<file path="src/rtl/fpu_writeback_queue.sv">
// Writeback FIFO between the FP ALU and the register-file write port.
// It also keeps sticky NaN/Inf/subnormal flags, updated as float-class results retire.
module fpu_writeback_queue #(
  parameter int DEPTH  = 4,
  parameter int ADDR_W = 5,
  parameter int CNT_W  = $clog2(DEPTH + 1)
) (
  input  logic              clk,
  input  logic              reset,
  input  logic              flush,
  input  logic              alu_valid,
  output logic              alu_ready,
  input  logic [31:0]       alu_result,
  input  logic [ADDR_W-1:0] alu_rd,
  input  logic              alu_is_int,
  output logic              wr_valid,
  input  logic              wr_ready,
  output logic [31:0]       wr_data,
  output logic [ADDR_W-1:0] wr_addr,
  output logic              wr_is_int,
  output logic [CNT_W-1:0]  count,
  output logic [2:0]        flags,
  input  logic              flags_clear
);

  localparam int PTR_W = $clog2(DEPTH);
  localparam logic [CNT_W-1:0] FULL = CNT_W'(DEPTH);

  typedef struct packed {
    logic [31:0]       result;
    logic [ADDR_W-1:0] rd;
    logic              is_int;
  } entry_t;

  entry_t           mem_q [DEPTH];
  logic [PTR_W-1:0] wr_ptr_q, wr_ptr_d;
  logic [PTR_W-1:0] rd_ptr_q, rd_ptr_d;
  logic [CNT_W-1:0] count_q, count_d;
  logic [2:0]       flags_q, flags_d;
  logic             push, pop;
  entry_t           head;
  logic [7:0]       head_exp;
  logic [22:0]      head_man;
  logic [2:0]       new_bits;

  assign alu_ready = (count_q != FULL);
  assign wr_valid  = (count_q != '0);
  assign push      = alu_valid & alu_ready;
  assign pop       = wr_valid & wr_ready;

  always_comb begin
    head = '0;
    if (wr_valid) begin
      head = mem_q[rd_ptr_q];
    end
  end

  assign wr_data   = head.result;
  assign wr_addr   = head.rd;
  assign wr_is_int = head.is_int;
  assign count     = count_q;
  assign flags     = flags_q;

  assign head_exp = head.result[30:23];
  assign head_man = head.result[22:0];

  // A pop squashed by flush never retires, so it contributes no flags.
  always_comb begin
    new_bits = 3'b000;
    if (pop && !flush && !head.is_int) begin
      new_bits[2] = (head_exp == 8'hFF) && (head_man != '0);
      new_bits[1] = (head_exp == 8'hFF) && (head_man == '0);
      new_bits[0] = (head_exp == 8'h00) && (head_man != '0);
    end
  end

  always_comb begin
    flags_d  = (flags_clear ? 3'b000 : flags_q) | new_bits;
    wr_ptr_d = wr_ptr_q;
    rd_ptr_d = rd_ptr_q;
    count_d  = count_q;
    if (flush) begin
      wr_ptr_d = '0;
      rd_ptr_d = '0;
      count_d  = '0;
    end else begin
      if (push) begin
        wr_ptr_d = wr_ptr_q + PTR_W'(1);
      end
      if (pop) begin
        rd_ptr_d = rd_ptr_q + PTR_W'(1);
      end
      case ({push, pop})
        2'b10:   count_d = count_q + CNT_W'(1);
        2'b01:   count_d = count_q - CNT_W'(1);
        default: count_d = count_q;
      endcase
    end
  end

  // Storage has no reset; emptiness is tracked by count alone.
  always_ff @(posedge clk) begin
    if (push) begin
      mem_q[wr_ptr_q] <= '{result: alu_result, rd: alu_rd, is_int: alu_is_int};
    end
  end

  always_ff @(posedge clk) begin
    if (reset) begin
      wr_ptr_q <= '0;
      rd_ptr_q <= '0;
      count_q  <= '0;
      flags_q  <= 3'b000;
    end else begin
      wr_ptr_q <= wr_ptr_d;
      rd_ptr_q <= rd_ptr_d;
      count_q  <= count_d;
      flags_q  <= flags_d;
    end
  end

endmodule

</file>
<file path="config.mk">
export PLATFORM = asap7
export DESIGN_NAME = fpu_writeback_queue
export DESIGN_NICKNAME = d
export VERILOG_FILES = /design/src/rtl/fpu_writeback_queue.sv
export SDC_FILE = /design/constraint.sdc
export NUM_CORES = 1
export LEC_CHECK = 0
export BUFFER_PORTS_ARGS = -buffer_cell BUFx2_ASAP7_75t_R
export CORE_AREA = 1 1 13.1 18.1
export CORNER = TC
export CTS_BUF_LIST = BUFx8_ASAP7_75t_R
export CTS_CLUSTER_SIZE = 25
export DETAILED_ROUTE_END_ITERATION = 8
export DIE_AREA = 0 0 14.1 19.1
export GPL_TIMING_DRIVEN = 0
export PLACE_DENSITY = 0.82
export SYNTH_ARGS = -nofsm -noshare
export SYNTH_HDL_FRONTEND = slang
export SYNTH_SLANG_ARGS = --single-unit
</file>
<file path="constraint.sdc">
# times in ps, capacitances in fF
create_clock -name clk -period 290 [get_ports clk]
set_input_delay 14.5 -clock clk [delete_from_list [all_inputs] [get_ports clk]]
set_output_delay 14.5 -clock clk [all_outputs]
set_load 0.5 [all_outputs]
</file>
# After elaboration in Yosys (flattened, before gate mapping)
# Memories as Yosys holds them, arrays and structs flattened. A register that Yosys moved wholly into a read port is not among the register bits.
# Index checks and enable logic that the tools add are counted.
[op_classes] n_addsub=4 n_eq_ne=4 mux=8 n_bitwise=3 n_reduce_logical=13
[op_table] op="$mux 38" n=1
[op_table] op="$logic_not 23->1" n=1
[op_table] op="$reduce_bool 23->1" n=1
[op_table] op="$eq 8x8->1 const B" n=1
[op_table] op="$logic_not 8->1" n=1
[op_table] op="$mux 3" n=2
[op_table] op="$pmux 3 s2" n=1
[op_table] op="$logic_and 1x1->1" n=5
[op_table] op="$add 2x1->2 const B" n=2
[op_table] op="$mux 2" n=2
[op_table] op="$add 3x1->3 const B" n=1
[op_table] op="$ne 3x3->1 const B" n=1
[op_table] op="$or 3x3->3" n=1
[op_table] op="$reduce_bool 3->1" n=1
[op_table] op="$sub 3x1->3 const B" n=1
[op_table] op="$and 1x1->1" n=2
[op_table] op="$eq 2x1->1 const B" n=1
[op_table] op="$eq 2x2->1 const B" n=1
[op_table] op="$logic_not 1->1" n=2
[op_table] op="$mux 1" n=2
[op_table] op="$reduce_bool 2->1" n=1
[op_table] op="$reduce_or 2->1" n=1
[word_totals] reg_bits=10 ram_bits=152 input_bits=44 out_inout_bits=46 elab_cells=37 mem_count=1
[mem_list] name="mem_q" depth=4 word_bits=38 rd=1 rd_clocked_by_memory_dff=1 write_ports=1 line_no="35" text="entry_t mem_q [DEPTH];"

# Depth between registers and ports, before layout
# Gate-level depths: netlist of run 1.
[logic_depth] ltp_word=6 ltp_mapped=10 depth_no_buf=7

# Worst setup path after synthesis of run 1
# Ideal clock, no wire load.
[synth_path] path_kind="reg-to-reg" startpoint="register (tool-made name)" endpoint="register flags_q[0], in the netlist flags[0]" setup_time_ps=21.5 t_arrival_ps=289.0 required_ps=268.5 setup_slack_ps=-20.5 stages_incl_launch_ff=10 n_path_buf=4 period_less_slack_ps=310.5 cell_sequence="DFFHQNx1 -> BUFx6f -> BUFx12f -> BUFx6f -> BUFx2 -> AO21x1 -> AO21x1 -> OA33x2 -> OR4x1 -> OAI22x1"
[synth_lines] element="end signal: assignment" line_no="118" text="flags_q <= flags_d;"
[synth_lines] element="end: declaration" line_no="39" text="logic [2:0] flags_q, flags_d;"

==> qor.txt, run 1 <==
Vias in the first global route = 7,923
Horiz. Die Dim = 14.1 um
Die area = 269 um2
Adder-Cell Fraction of Synth Area = 0
Top-count cell post-synth = AO21x1
Layout Skew = 4.55 ps
CTS root buf = BUFx8
Gr ovfl total = 0
Reg area = 47.8 um2
Predominant post-synthesis flop cell = DFFHQNx1
Largest net degree at the start of global routing = 17
Hold Crit Class = in2reg
Setup TNS = -941 ps
Async set-reset flop share out of synthesis = 0
Lkg Pwr = 133 nW
Slew Limit Fails = 0
Setup Crit Path Kind = reg2reg
Largest family of logic cells by synthesized area = compound AO/OA/AOI/OAI gates
Least-Margin Pin Slew = 69.0 ps
GPL Wtd Cong = 0.562
Crit path max fanout = 10
DRC = 0
Crit. End Element = flop
Total wire length = 2550 um
Slew margin rel. = 0.784
Synthesized cell area = 111 um2
Tot Pwr = 0.00186 W
Synth warnings = 1
Final setup viols = 30
Worst-path clk slew = 16 ps
Worst-Skew Late Latency = 64 ps
Vias per cell = 6.79
Synth top area share = 0.433
DR WL M4 = 224 um
Starting density of the core = 0.539
Area occupied by multi-input gates = 53.2 um2
Final worst slack = -53.2 ps
GR Util All Layers = 0.118
CTS buffer count = 17
Detail Placement HPWL = 1750 um
CTS tree = built
Total Nets Final = 1,132
Antenna-violating nets left = 0
Ports = 90
Clk buf depth = 2
Worst vdd ir = 5.02 mV
Synth Instances = 884
Diode count = 0
Share of layout cells above drive strength 1 = 0.371
Synth top cells by count = 177 x AO21x1, 167 x NOR2x1, 164 x DFFHQNx1
Area grow syn2layout = 23.1%
XOR/XNOR share of the synthesized area = 0.00726
Seq/Total Area, Yosys = 0.433
Startpoint types = flop
First-pass DRT Iterations = 4
Simple-gate share of the synthesized area = 0.230
Number of port buffers = 89
Mapped Nets = 928
Clk sinks = 164
FF+latch count, synth = 164
CTS H-tree lvls = 4
Critical Path RT = 350 ps
Global-route wire length before repair = 3940 um
Post-synth top area cell = DFFHQNx1
Core area = 205 um2
Outcome = complete, but fails checks
Power per Cell Area = 13,700 nW/um2
M3 Routed Length = 1370 um
Compound-gate portion of the synthesized area = 0.242
Routed WL per cell = 2.07 um
Max-Cap Viols = 0
Synth top area cells = DFFHQNx1 43%, AO21x1 14%, NOR2x1 13%, OA211x2 6.8%, NAND2x1 5.1%
Die Y = 19.1 um
Failing checks = setup timing
RSZ-0062 raised after global routing = yes
# fillers = 1,085
Vias = 8,326
Fin. Hold Viols = 0
F_max = 2910 MHz
Starting DRT DRC Count = 179
Row cnt = 63
WL M2 = 875 um
Critical path arrival = 403 ps
Post-synthesis cell type count = 27
Syn avg cell area = 0.125 um2
Min Clock Period, post-route = 343 ps
Final Cycle Share = 1.18
## area by class of cell
| cell class | count | share of cell area |
|---|---|---|
| plain buffers | 63 | 0.0642 |
| clock buffers | 19 | 0.0244 |
| clock inverters | 13 | 0.00611 |
| inverters | 88 | 0.0284 |
| multi-input cells | 568 | 0.391 |
| flip-flops and latches | 164 | 0.351 |
| well taps | 126 | 0.0270 |
| repair buffers | 186 | 0.107 |
## path summary, 6_finish.rpt
| check | start | slack [ps] | endpoint | cells past startpoint |
|---|---|---|---|---|
| worst max-delay path | flop | -53 | flags[2]$_SDFF_PP0_ | 9 |
| worst min-delay path | flush | 2 | count[2]$_SDFFE_PP0P_ | 3 |
| worst max register to register | flop | -53 | flags[2]$_SDFF_PP0_ | 9 |
| worst min register to register | flags[0]$_SDFF_PP0_ | 54 | flags[0]$_SDFF_PP0_ | 1 |
## kinds of logic after synthesis
family          after synthesis
compound gates              276
xor+xnor                      5
buf+inv                     152
flops                       164
simple gates                287
## state kept, by name, summed over array words and instances, names as in the netlist, named ones only
| signal | count |
|---|---|
| count | 3 |
| rd_ptr_q | 2 |
| wr_ptr_q | 2 |
| mem_q | 152 |
| flags | 3 |
## routing by layer
layer | global-route usage | vias up | part of all wire
M7 | 0 | - | 0
M6 | 0 | 0 | 0
M5 | 0.0325 | 0 | 0.029
M4 | 0.0273 | 76 | 0.088
M3 | 0.265 | 469 | 0.54
M2 | 0.243 | 4468 | 0.34
M1 | - | 3313 | -
## where the power goes
part / internal, W / switching, W / total [W]
clock: 0.000235 / 0.000239 / 0.000474
combinational: 0.000250 / 0.000163 / 0.000413
sequential: 0.000875 / 0.0000992 / 0.000975
total: 0.00136 / 0.000501 / 0.00186
## repair_timing
action | CTS | global route
resized for setup | 86 | 29
endpoints found under the setup margin | 169 | 151
hold buffers | 80 | 0
pin swaps | 15 | 4
setup buffers | 8 | 6
endpoints found under the hold margin | 155 | 0
gates cloned | 3 | 0
## cell usage in the layout (no fill, tap or decap)
cell,netlist,final
BUFx12f,4,14
OA21x2,27,27
INVx2,0,4
OAI22x1,1,1
XNOR2x2,3,3
INVx5,0,1
NAND2x1,65,64
BUFx3,16,39
AOI21x1,2,2
NOR2x2,0,1
OR3x1,6,6
INVx1,88,91
NAND2x2,0,1
NOR2x1,167,166
XOR2x2,2,2
BUFx2,41,164
OR2x2,5,5
BUFx8,0,19
OR5x1,2,2
AND2x2,19,18
BUFx4f,0,12
AND3x2,0,4
AND4x1,3,3
AND2x4,1,2
AO21x2,1,2
AO21x1,177,176
BUFx6f,3,20
INVx3,0,4
OA33x2,1,1
AND3x1,7,3
OA211x2,64,64
OAI21x1,2,2
OR4x1,12,12
INVx4,0,1
AOI22x1,1,1
DFFHQNx1,164,164
## critical path, stage by stage, from the launching register on
cell	delay (ps)
DFFHQNx1	56
BUFx6f	27
BUFx12f	22
BUFx12f	21
NAND2x1	9
OA211x2	37
OR4x1	40
OR5x1	56
OR3x1	36
AO21x2	26
## stage by stage
| stage | cells | hold slack [ps] | area [um2] | utilization | worst slack (ps) |
|---|---|---|---|---|---|
| after floorplan | 884 | 22.7 | 111 | - | -15.1 |
| after global placement | 1099 | 44.0 | 121 | 0.591 | -47.6 |
| after detailed placement | 1099 | 44.4 | 121 | 0.591 | -47.4 |
| after CTS | 1222 | 1.15 | 135 | 0.657 | -47.9 |
| after global routing | 1227 | 1.03 | 136 | 0.664 | -56.9 |
| final | 1227 | 2.24 | 136 | 0.664 | -53.2 |
(Power assumes the default switching activity.)
==> run 2, diff against run 1 <==
--- a/config.mk
+++ b/config.mk
@@ -17,3 +17,4 @@
 export SYNTH_ARGS = -nofsm -noshare
 export SYNTH_HDL_FRONTEND = slang
 export SYNTH_SLANG_ARGS = --single-unit
+export TNS_END_PERCENT = 10
==> run 2 against run 1 <==
The run still ends with setup timing unresolved. Clock skew decreased by 0.62 ps. Die area is the same. Maximum frequency barely moved. Utilization shrank 0.51 points. Global-route usage barely moved. Sequential power about the same. Register-to-register slack about the same. Clock-buffer cell count stayed put. Non-clock buffer count down 6. Largest cell class unchanged.
==> qor.txt, run 2 (synthesized netlist as in run 1, its figures left out) <==
Commonest non-fill, non-tap cell in the layout = AO21x1 (unchanged)
Setup TNS = -946 ps (was -941 ps)
Detail Placement HPWL = 1750 um (unchanged)
Hold_sp = flush (unchanged)
Total Nets Final = 1,126 (was 1,132)
Gate power share = 0.220 (was 0.222)
Horiz. Die Dim = 14.1 um (unchanged)
M3 global-route usage = 0.263 (was 0.265)
Worst vdd ir = 5.02 mV (about the same)
CTS H-tree lvls = 4 (unchanged)
Critical path arrival = 403 ps (about the same)
GR peak layer = M3 (unchanged)
Die area = 269 um2 (unchanged)
Vias = 8,286 (was 8,326)
Hold slack final = 2.94 ps (was 2.24 ps)
Slew Limit Fails = 0 (unchanged)
Crit path max-delay cell type = DFFHQNx1 (unchanged)
Final Cycle Share = 1.18 (about the same)
Fin. Hold Viols = 0 (unchanged)
CTS tree = built (unchanged)
Clk sinks = 164 (unchanged)
Crit. End Element = flop (unchanged)
Least-Margin Pin Slew = 69.7 ps (was 69.0 ps)
Routed WL per cell = 2.08 um (was 2.07 um)
Min Clock Period, post-route = 343 ps (about the same)
Vias per cell = 6.79 (about the same)
Power per Cell Area = 13,800 nW/um2 (was 13,700 nW/um2)
# fillers = 1,088 (was 1,085)
Largest register FFs = 152 (unchanged)
Final setup viols = 31 (was 30)
CTS buffer count = 17 (unchanged)
Slew margin rel. = 0.782 (was 0.784)
Sw frac = 0.269 (about the same)
Cell mode on critical path = BUFx12f (unchanged)
Antenna-violating nets left = 0 (unchanged)
Row cnt = 63 (unchanged)
Setup Crit Path Kind = reg2reg (unchanged)
Total wire length = 2540 um (was 2550 um)
Final Util = 0.659 (was 0.664)
Dpl cell area = 121 um2 (unchanged)
Post-route cell area = 135 um2 (was 136 um2)
GPL Wtd Cong = 0.562 (unchanged)
Tot Pwr = 0.00186 W (about the same)
Hold Crit Class = in2reg (unchanged)
Failing checks = setup timing (unchanged)
First-pass DRT Iterations = 4 (unchanged)
Total net switching power = 0.000500 W (was 0.000501 W)
Vias in the first global route = 7,928 (was 7,923)
Diode count = 0 (unchanged)
Crit path max fanout = 10 (unchanged)
Startpoint types = flop (unchanged)
Clock network power share = 0.255 (about the same)
GR Layer Usage M2 = 0.243 (about the same)
Number of port buffers = 89 (unchanged)
Largest net degree at the start of global routing = 17 (unchanged)
Final worst slack = -53.1 ps (was -53.2 ps)
Gr ovfl total = 0 (unchanged)
GR Util All Layers = 0.118 (about the same)
Share of layout cells above drive strength 1 = 0.364 (was 0.371)
Max-Cap Viols = 0 (unchanged)
Worst-Skew Late Latency = 64 ps (about the same)
Ports = 90 (unchanged)
Worst-path clk slew = 17 ps (was 16 ps)
Die Y = 19.1 um (unchanged)
Lkg Pwr = 131 nW (was 133 nW)
Clk buf depth = 2 (unchanged)
Seq pwr share = 0.524 (about the same)
Most flops, register = mem_q (unchanged)
Area grow syn2layout = 22.2% (was 23.1%)
GRT M4 Usage = 0.0269 (was 0.0273)
Global-route wire length before repair = 3930 um (was 3940 um)
Most frequent cells in the layout = 177 x AO21x1, 168 x BUFx2, 166 x NOR2x1 (was 176 x AO21x1, 166 x NOR2x1, 164 x BUFx2, 164 x DFFHQNx1, 91 x INVx1)
CTS root buf = BUFx8 (unchanged)
Layout Skew = 3.93 ps (was 4.55 ps)
Cell-by-cell trace of the critical path = BUFx6f -> BUFx12f -> BUFx12f -> NAND2x1 -> OA211x2 -> OR4x1 -> OR5x1 -> OR3x1 -> AO21x2 (unchanged)
Outcome = complete, but fails checks (unchanged)
Core area = 205 um2 (unchanged)
RSZ-0062 raised after global routing = yes (unchanged)
DRC = 0 (unchanged)
Slowest stage delay, CP = 56 ps (about the same)
Internal power = 0.00136 W (about the same)
Starting DRT DRC Count = 195 (was 179)
Critical Path RT = 350 ps (about the same)
Starting density of the core = 0.539 (unchanged)
F_max = 2910 MHz (about the same)
## run 2: cell types whose count changed in the layout (fill, tap and decap cells not counted), sizes merged
cell / previous run / this run
BUF: 268 / 262
## run 2: final timing paths
check             cells after the start                    end  slack [ps]
setup / recovery                      9    flags[2]$_SDFF_PP0_         -53
hold / removal                        3  count[2]$_SDFFE_PP0P_           3
setup reg to reg                      9    flags[2]$_SDFF_PP0_         -53
hold reg to reg                       1    flags[0]$_SDFF_PP0_          54
## run 2: area by class of cell
class,count,area [um2],area share
Multi-Input combinational cell,568,53.1,0.393
Sequential cell,164,47.8,0.354
Timing Repair Buffer,179,13.9,0.103
Buffer,64,8.46,0.0626
Inverter,88,3.86,0.0286
Tap cell,126,3.67,0.0272
Clock buffer,19,3.32,0.0246
Clock inverter,13,0.831,0.00615
## run 2: metal layers
| layer | up-vias | wire (um) |
|---|---|---|
| M1 | 3301 | - |
| M2 | 4429 | 858 |
| M3 | 472 | 1370 |
| M4 | 84 | 233 |
| M5 | 0 | 79 |
| M6 | 0 | 0 |
| M7 | - | 0 |
## run 2: power by group through the flow
stage                     combinational, W  clock (W)  sequential [W]
final                             0.000409   0.000474        0.000974
after CTS                         0.000404   0.000474        0.000974
after floorplan                   0.000322          0        0.000988
after detailed placement          0.000378          0        0.000995
after global placement            0.000374          0        0.000994
after global routing              0.000429   0.000494        0.000981
## run 2: critical path, delay by kind of cell (launching register included)
family	cells	cell delay, ps
compound gates	2	63
simple gates	4	141
buf+inv	3	70
flops	1	56
## run 2: what timing repair did
action / CTS / global route
gates cloned: 3 / 0
gates resized for setup: 62 / 38
hold endpoints to repair: 155 / 0
hold buffers: 80 / 0
pin swaps: 8 / 13
setup buffers: 6 / 1
endpoints found under the setup margin: 169 / 165
## run 2: per-stage QoR
stage,setup WS [ps],std cells
floorplan,-15.1,884
global placement,-47.6,1099
detailed placement,-47.4,1099
CTS,-48.1,1220
global route,-57.0,1221
finish,-53.1,1221
==> run 3, diff against run 2 <==
--- a/config.mk
+++ b/config.mk
@@ -6,14 +6,14 @@
 export NUM_CORES = 1
 export LEC_CHECK = 0
 export BUFFER_PORTS_ARGS = -buffer_cell BUFx2_ASAP7_75t_R
-export CORE_AREA = 1 1 13.1 18.1
+export CORE_AREA = 1 1 12.2 16.8
 export CORNER = TC
 export CTS_BUF_LIST = BUFx8_ASAP7_75t_R
 export CTS_CLUSTER_SIZE = 25
 export DETAILED_ROUTE_END_ITERATION = 8
-export DIE_AREA = 0 0 14.1 19.1
+export DIE_AREA = 0 0 13.2 17.8
 export GPL_TIMING_DRIVEN = 0
-export PLACE_DENSITY = 0.82
+export PLACE_DENSITY = 0.9
 export SYNTH_ARGS = -nofsm -noshare
 export SYNTH_HDL_FRONTEND = slang
 export SYNTH_SLANG_ARGS = --single-unit
==> constraint.sdc (replaced) <==
# times in ps, capacitances in fF
create_clock -name clk -period 410 [get_ports clk]
set_input_delay 20.5 -clock clk [delete_from_list [all_inputs] [get_ports clk]]
set_output_delay 20.5 -clock clk [all_outputs]
set_load 0.5 [all_outputs]
==> run 3 against run 2 <==
The flow now finishes without violations. Via count increased by 1.1%. Utilization increased by 9.1 points. Critical path depth unchanged. Routed wire length decreased by 2.9%.
==> qor.txt, run 3 (synthesized netlist as in run 1, its figures left out) <==
Highest metal used = M5 (unchanged)
Least-Margin Pin Slew = 72.1 ps (was 69.7 ps)
Commonest non-fill, non-tap cell in the layout = BUFx2 (was AO21x1)
RSZ-0062 raised after global routing = no (was yes)
Final Cycle Share = 0.970
Diode count = 0 (unchanged)
Clk sinks = 164 (unchanged)
Core area = 174 um2 (was 205 um2)
Starting DRT DRC Count = 166 (was 195)
Crit path max-delay cell type = DFFHQNx1 (unchanged)
Worst-Skew Late Latency = 64 ps (about the same)
Cell mode on critical path = BUFx2 (was BUFx12f)
Fin. Hold Viols = 0 (unchanged)
Vias in the first global route = 8,025 (was 7,928)
Cell-by-cell trace of the critical path = BUFx6f -> BUFx12f -> BUFx6f -> BUFx2 -> BUFx2 -> NAND2x1 -> OA211x2 -> OA21x2 -> BUFx2 (was BUFx6f -> BUFx12f -> BUFx12f -> NAND2x1 -> OA211x2 -> OR4x1 -> OR5x1 -> OR3x1 -> AO21x2)
Detail Placement HPWL = 1710 um (was 1750 um)
CTS tree = built (unchanged)
M3 Routed Length = 1330 um (was 1370 um)
Startpoint types = flop (unchanged)
Slew Limit Fails = 0 (unchanged)
Critical Path RT = 390 ps (was 350 ps)
Worst vdd ir = 5.74 mV (was 5.02 mV)
F_max = 2510 MHz
Final setup viols = 0 (was 31)
Largest register FFs = 152 (unchanged)
Global-route wire length before repair = 3850 um (was 3930 um)
GPL Wtd Cong = 0.563 (was 0.562)
Resized cells post-CTS = 0 (was 62)
First-pass DRT Iterations = 4 (unchanged)
Number of port buffers = 89 (unchanged)
Die area = 235 um2 (was 269 um2)
Gr ovfl total = 0 (unchanged)
Row cnt = 58 (was 63)
Layout Skew = 4.78 ps (was 3.93 ps)
Vias = 8,380 (was 8,286)
Critical path arrival = 377 ps (was 403 ps)
Setup TNS = 0 ps (was -946 ps)
Clk buf depth = 2 (unchanged)
Total Nets Final = 1,118 (was 1,126)
Die Y = 17.8 um (was 19.1 um)
Hold Crit Class = in2reg (unchanged)
Power per Cell Area = 10,100 nW/um2 (was 13,800 nW/um2)
Setup Crit Path Kind = reg2out (was reg2reg)
Slowest stage delay, CP = 54 ps (was 56 ps)
Reg area = 47.8 um2 (unchanged)
Lkg Pwr = 117 nW (was 131 nW)
Antenna-violating nets left = 0 (unchanged)
Largest net degree at the start of global routing = 17 (unchanged)
Starting density of the core = 0.634 (was 0.539)
Max-Cap Viols = 0 (unchanged)
Crit path max fanout = 10 (unchanged)
Most flops, register = mem_q (unchanged)
Outcome = completed (was complete, but fails checks)
Crit. End Element = output port (was flop)
# fillers = 840 (was 1,088)
Slew margin rel. = 0.775 (was 0.782)
Routed WL per cell = 2.05 um (was 2.08 um)
CTS H-tree lvls = 4 (unchanged)
Horiz. Die Dim = 13.2 um (was 14.1 um)
Share of layout cells above drive strength 1 = 0.358 (was 0.364)
Final Util = 0.750 (was 0.659)
Area grow syn2layout = 18.2% (was 22.2%)
Area occupied by multi-input gates = 53.0 um2 (was 53.1 um2)
DRC = 0 (unchanged)
CTS root buf = BUFx8 (unchanged)
CTS buffer count = 17 (unchanged)
Min Clock Period, post-route = 398 ps
Final worst slack = 12.3 ps (was -53.1 ps)
Most frequent cells in the layout = 212 x BUFx2, 177 x AO21x1, 167 x NOR2x1 (was 177 x AO21x1, 168 x BUFx2, 166 x NOR2x1)
Worst-path clk slew = 17 ps (about the same)
WL M2 = 781 um (was 858 um)
DP Worst Slack = 66.8 ps (was -47.4 ps)
Total wire length = 2470 um (was 2540 um)
GR Util All Layers = 0.129 (was 0.118)
Ports = 90 (unchanged)
Vias per cell = 6.97 (was 6.79)
DR WL M4 = 271 um (was 233 um)
## run 3: worst max-delay path, delay by kind of cell (launching register included)
kind | cells | cell delay (ps)
and+or+nand+nor | 1 | 13
AOI/OAI and AO/OA | 2 | 61
buffers and inverters | 6 | 177
DFF | 1 | 54
## run 3: final cells by class
type | count | area share
sequential | 164 | 0.366
clock buffer | 19 | 0.0254
timing repair buffer | 171 | 0.0954
multi-input combinational | 568 | 0.405
buffer | 64 | 0.0450
tap | 116 | 0.0259
clock inverter | 12 | 0.00759
inverter | 88 | 0.0295
## run 3: metrics by stage
stage	power, W	hold slack, ps	cells	cell area, um2
after floorplan	0.000926	28.7	884	111
after global placement	0.000966	49.7	1089	120
after CTS	0.00132	0.0485	1197	130
after detailed placement	0.000972	50.2	1089	120
after global routing	0.00135	0.136	1202	131
final	0.00132	1.90	1202	131
## run 3: timing repair
action                     CTS  global route
setup endpoints to repair    0             0
hold buffers                77             5
hold endpoints to repair   153            10
setup buffers                0             0
## run 3: report_power, final
group          switching, W  internal, W  leakage, nW
Sequential        0.0000701     0.000619         37.0
Clock              0.000177     0.000169         5.66
Combinational      0.000114     0.000170         74.8
Total              0.000362     0.000958          117
## run 3: worst paths after layout
path                       startpoint                endpoint  slack, ps  cells past startpoint
hold reg to reg   flags[0]$_SDFF_PP0_     flags[0]$_SDFF_PP0_         52                      1
setup reg to reg                 flop     flags[0]$_SDFF_PP0_         68                      8
setup / recovery                 flop              wr_addr[4]         12                      9
hold / removal         alu_result[15]  mem_q[0][21]$_DFFE_PP_          2                      3
## run 3: routing by layer
metal | global-route usage | vias to the layer above
M1 | - | 3284
M2 | 0.260 | 4390
M3 | 0.292 | 600
M4 | 0.0305 | 106
M5 | 0.0387 | 0
M6 | 0 | 0
M7 | 0 | -
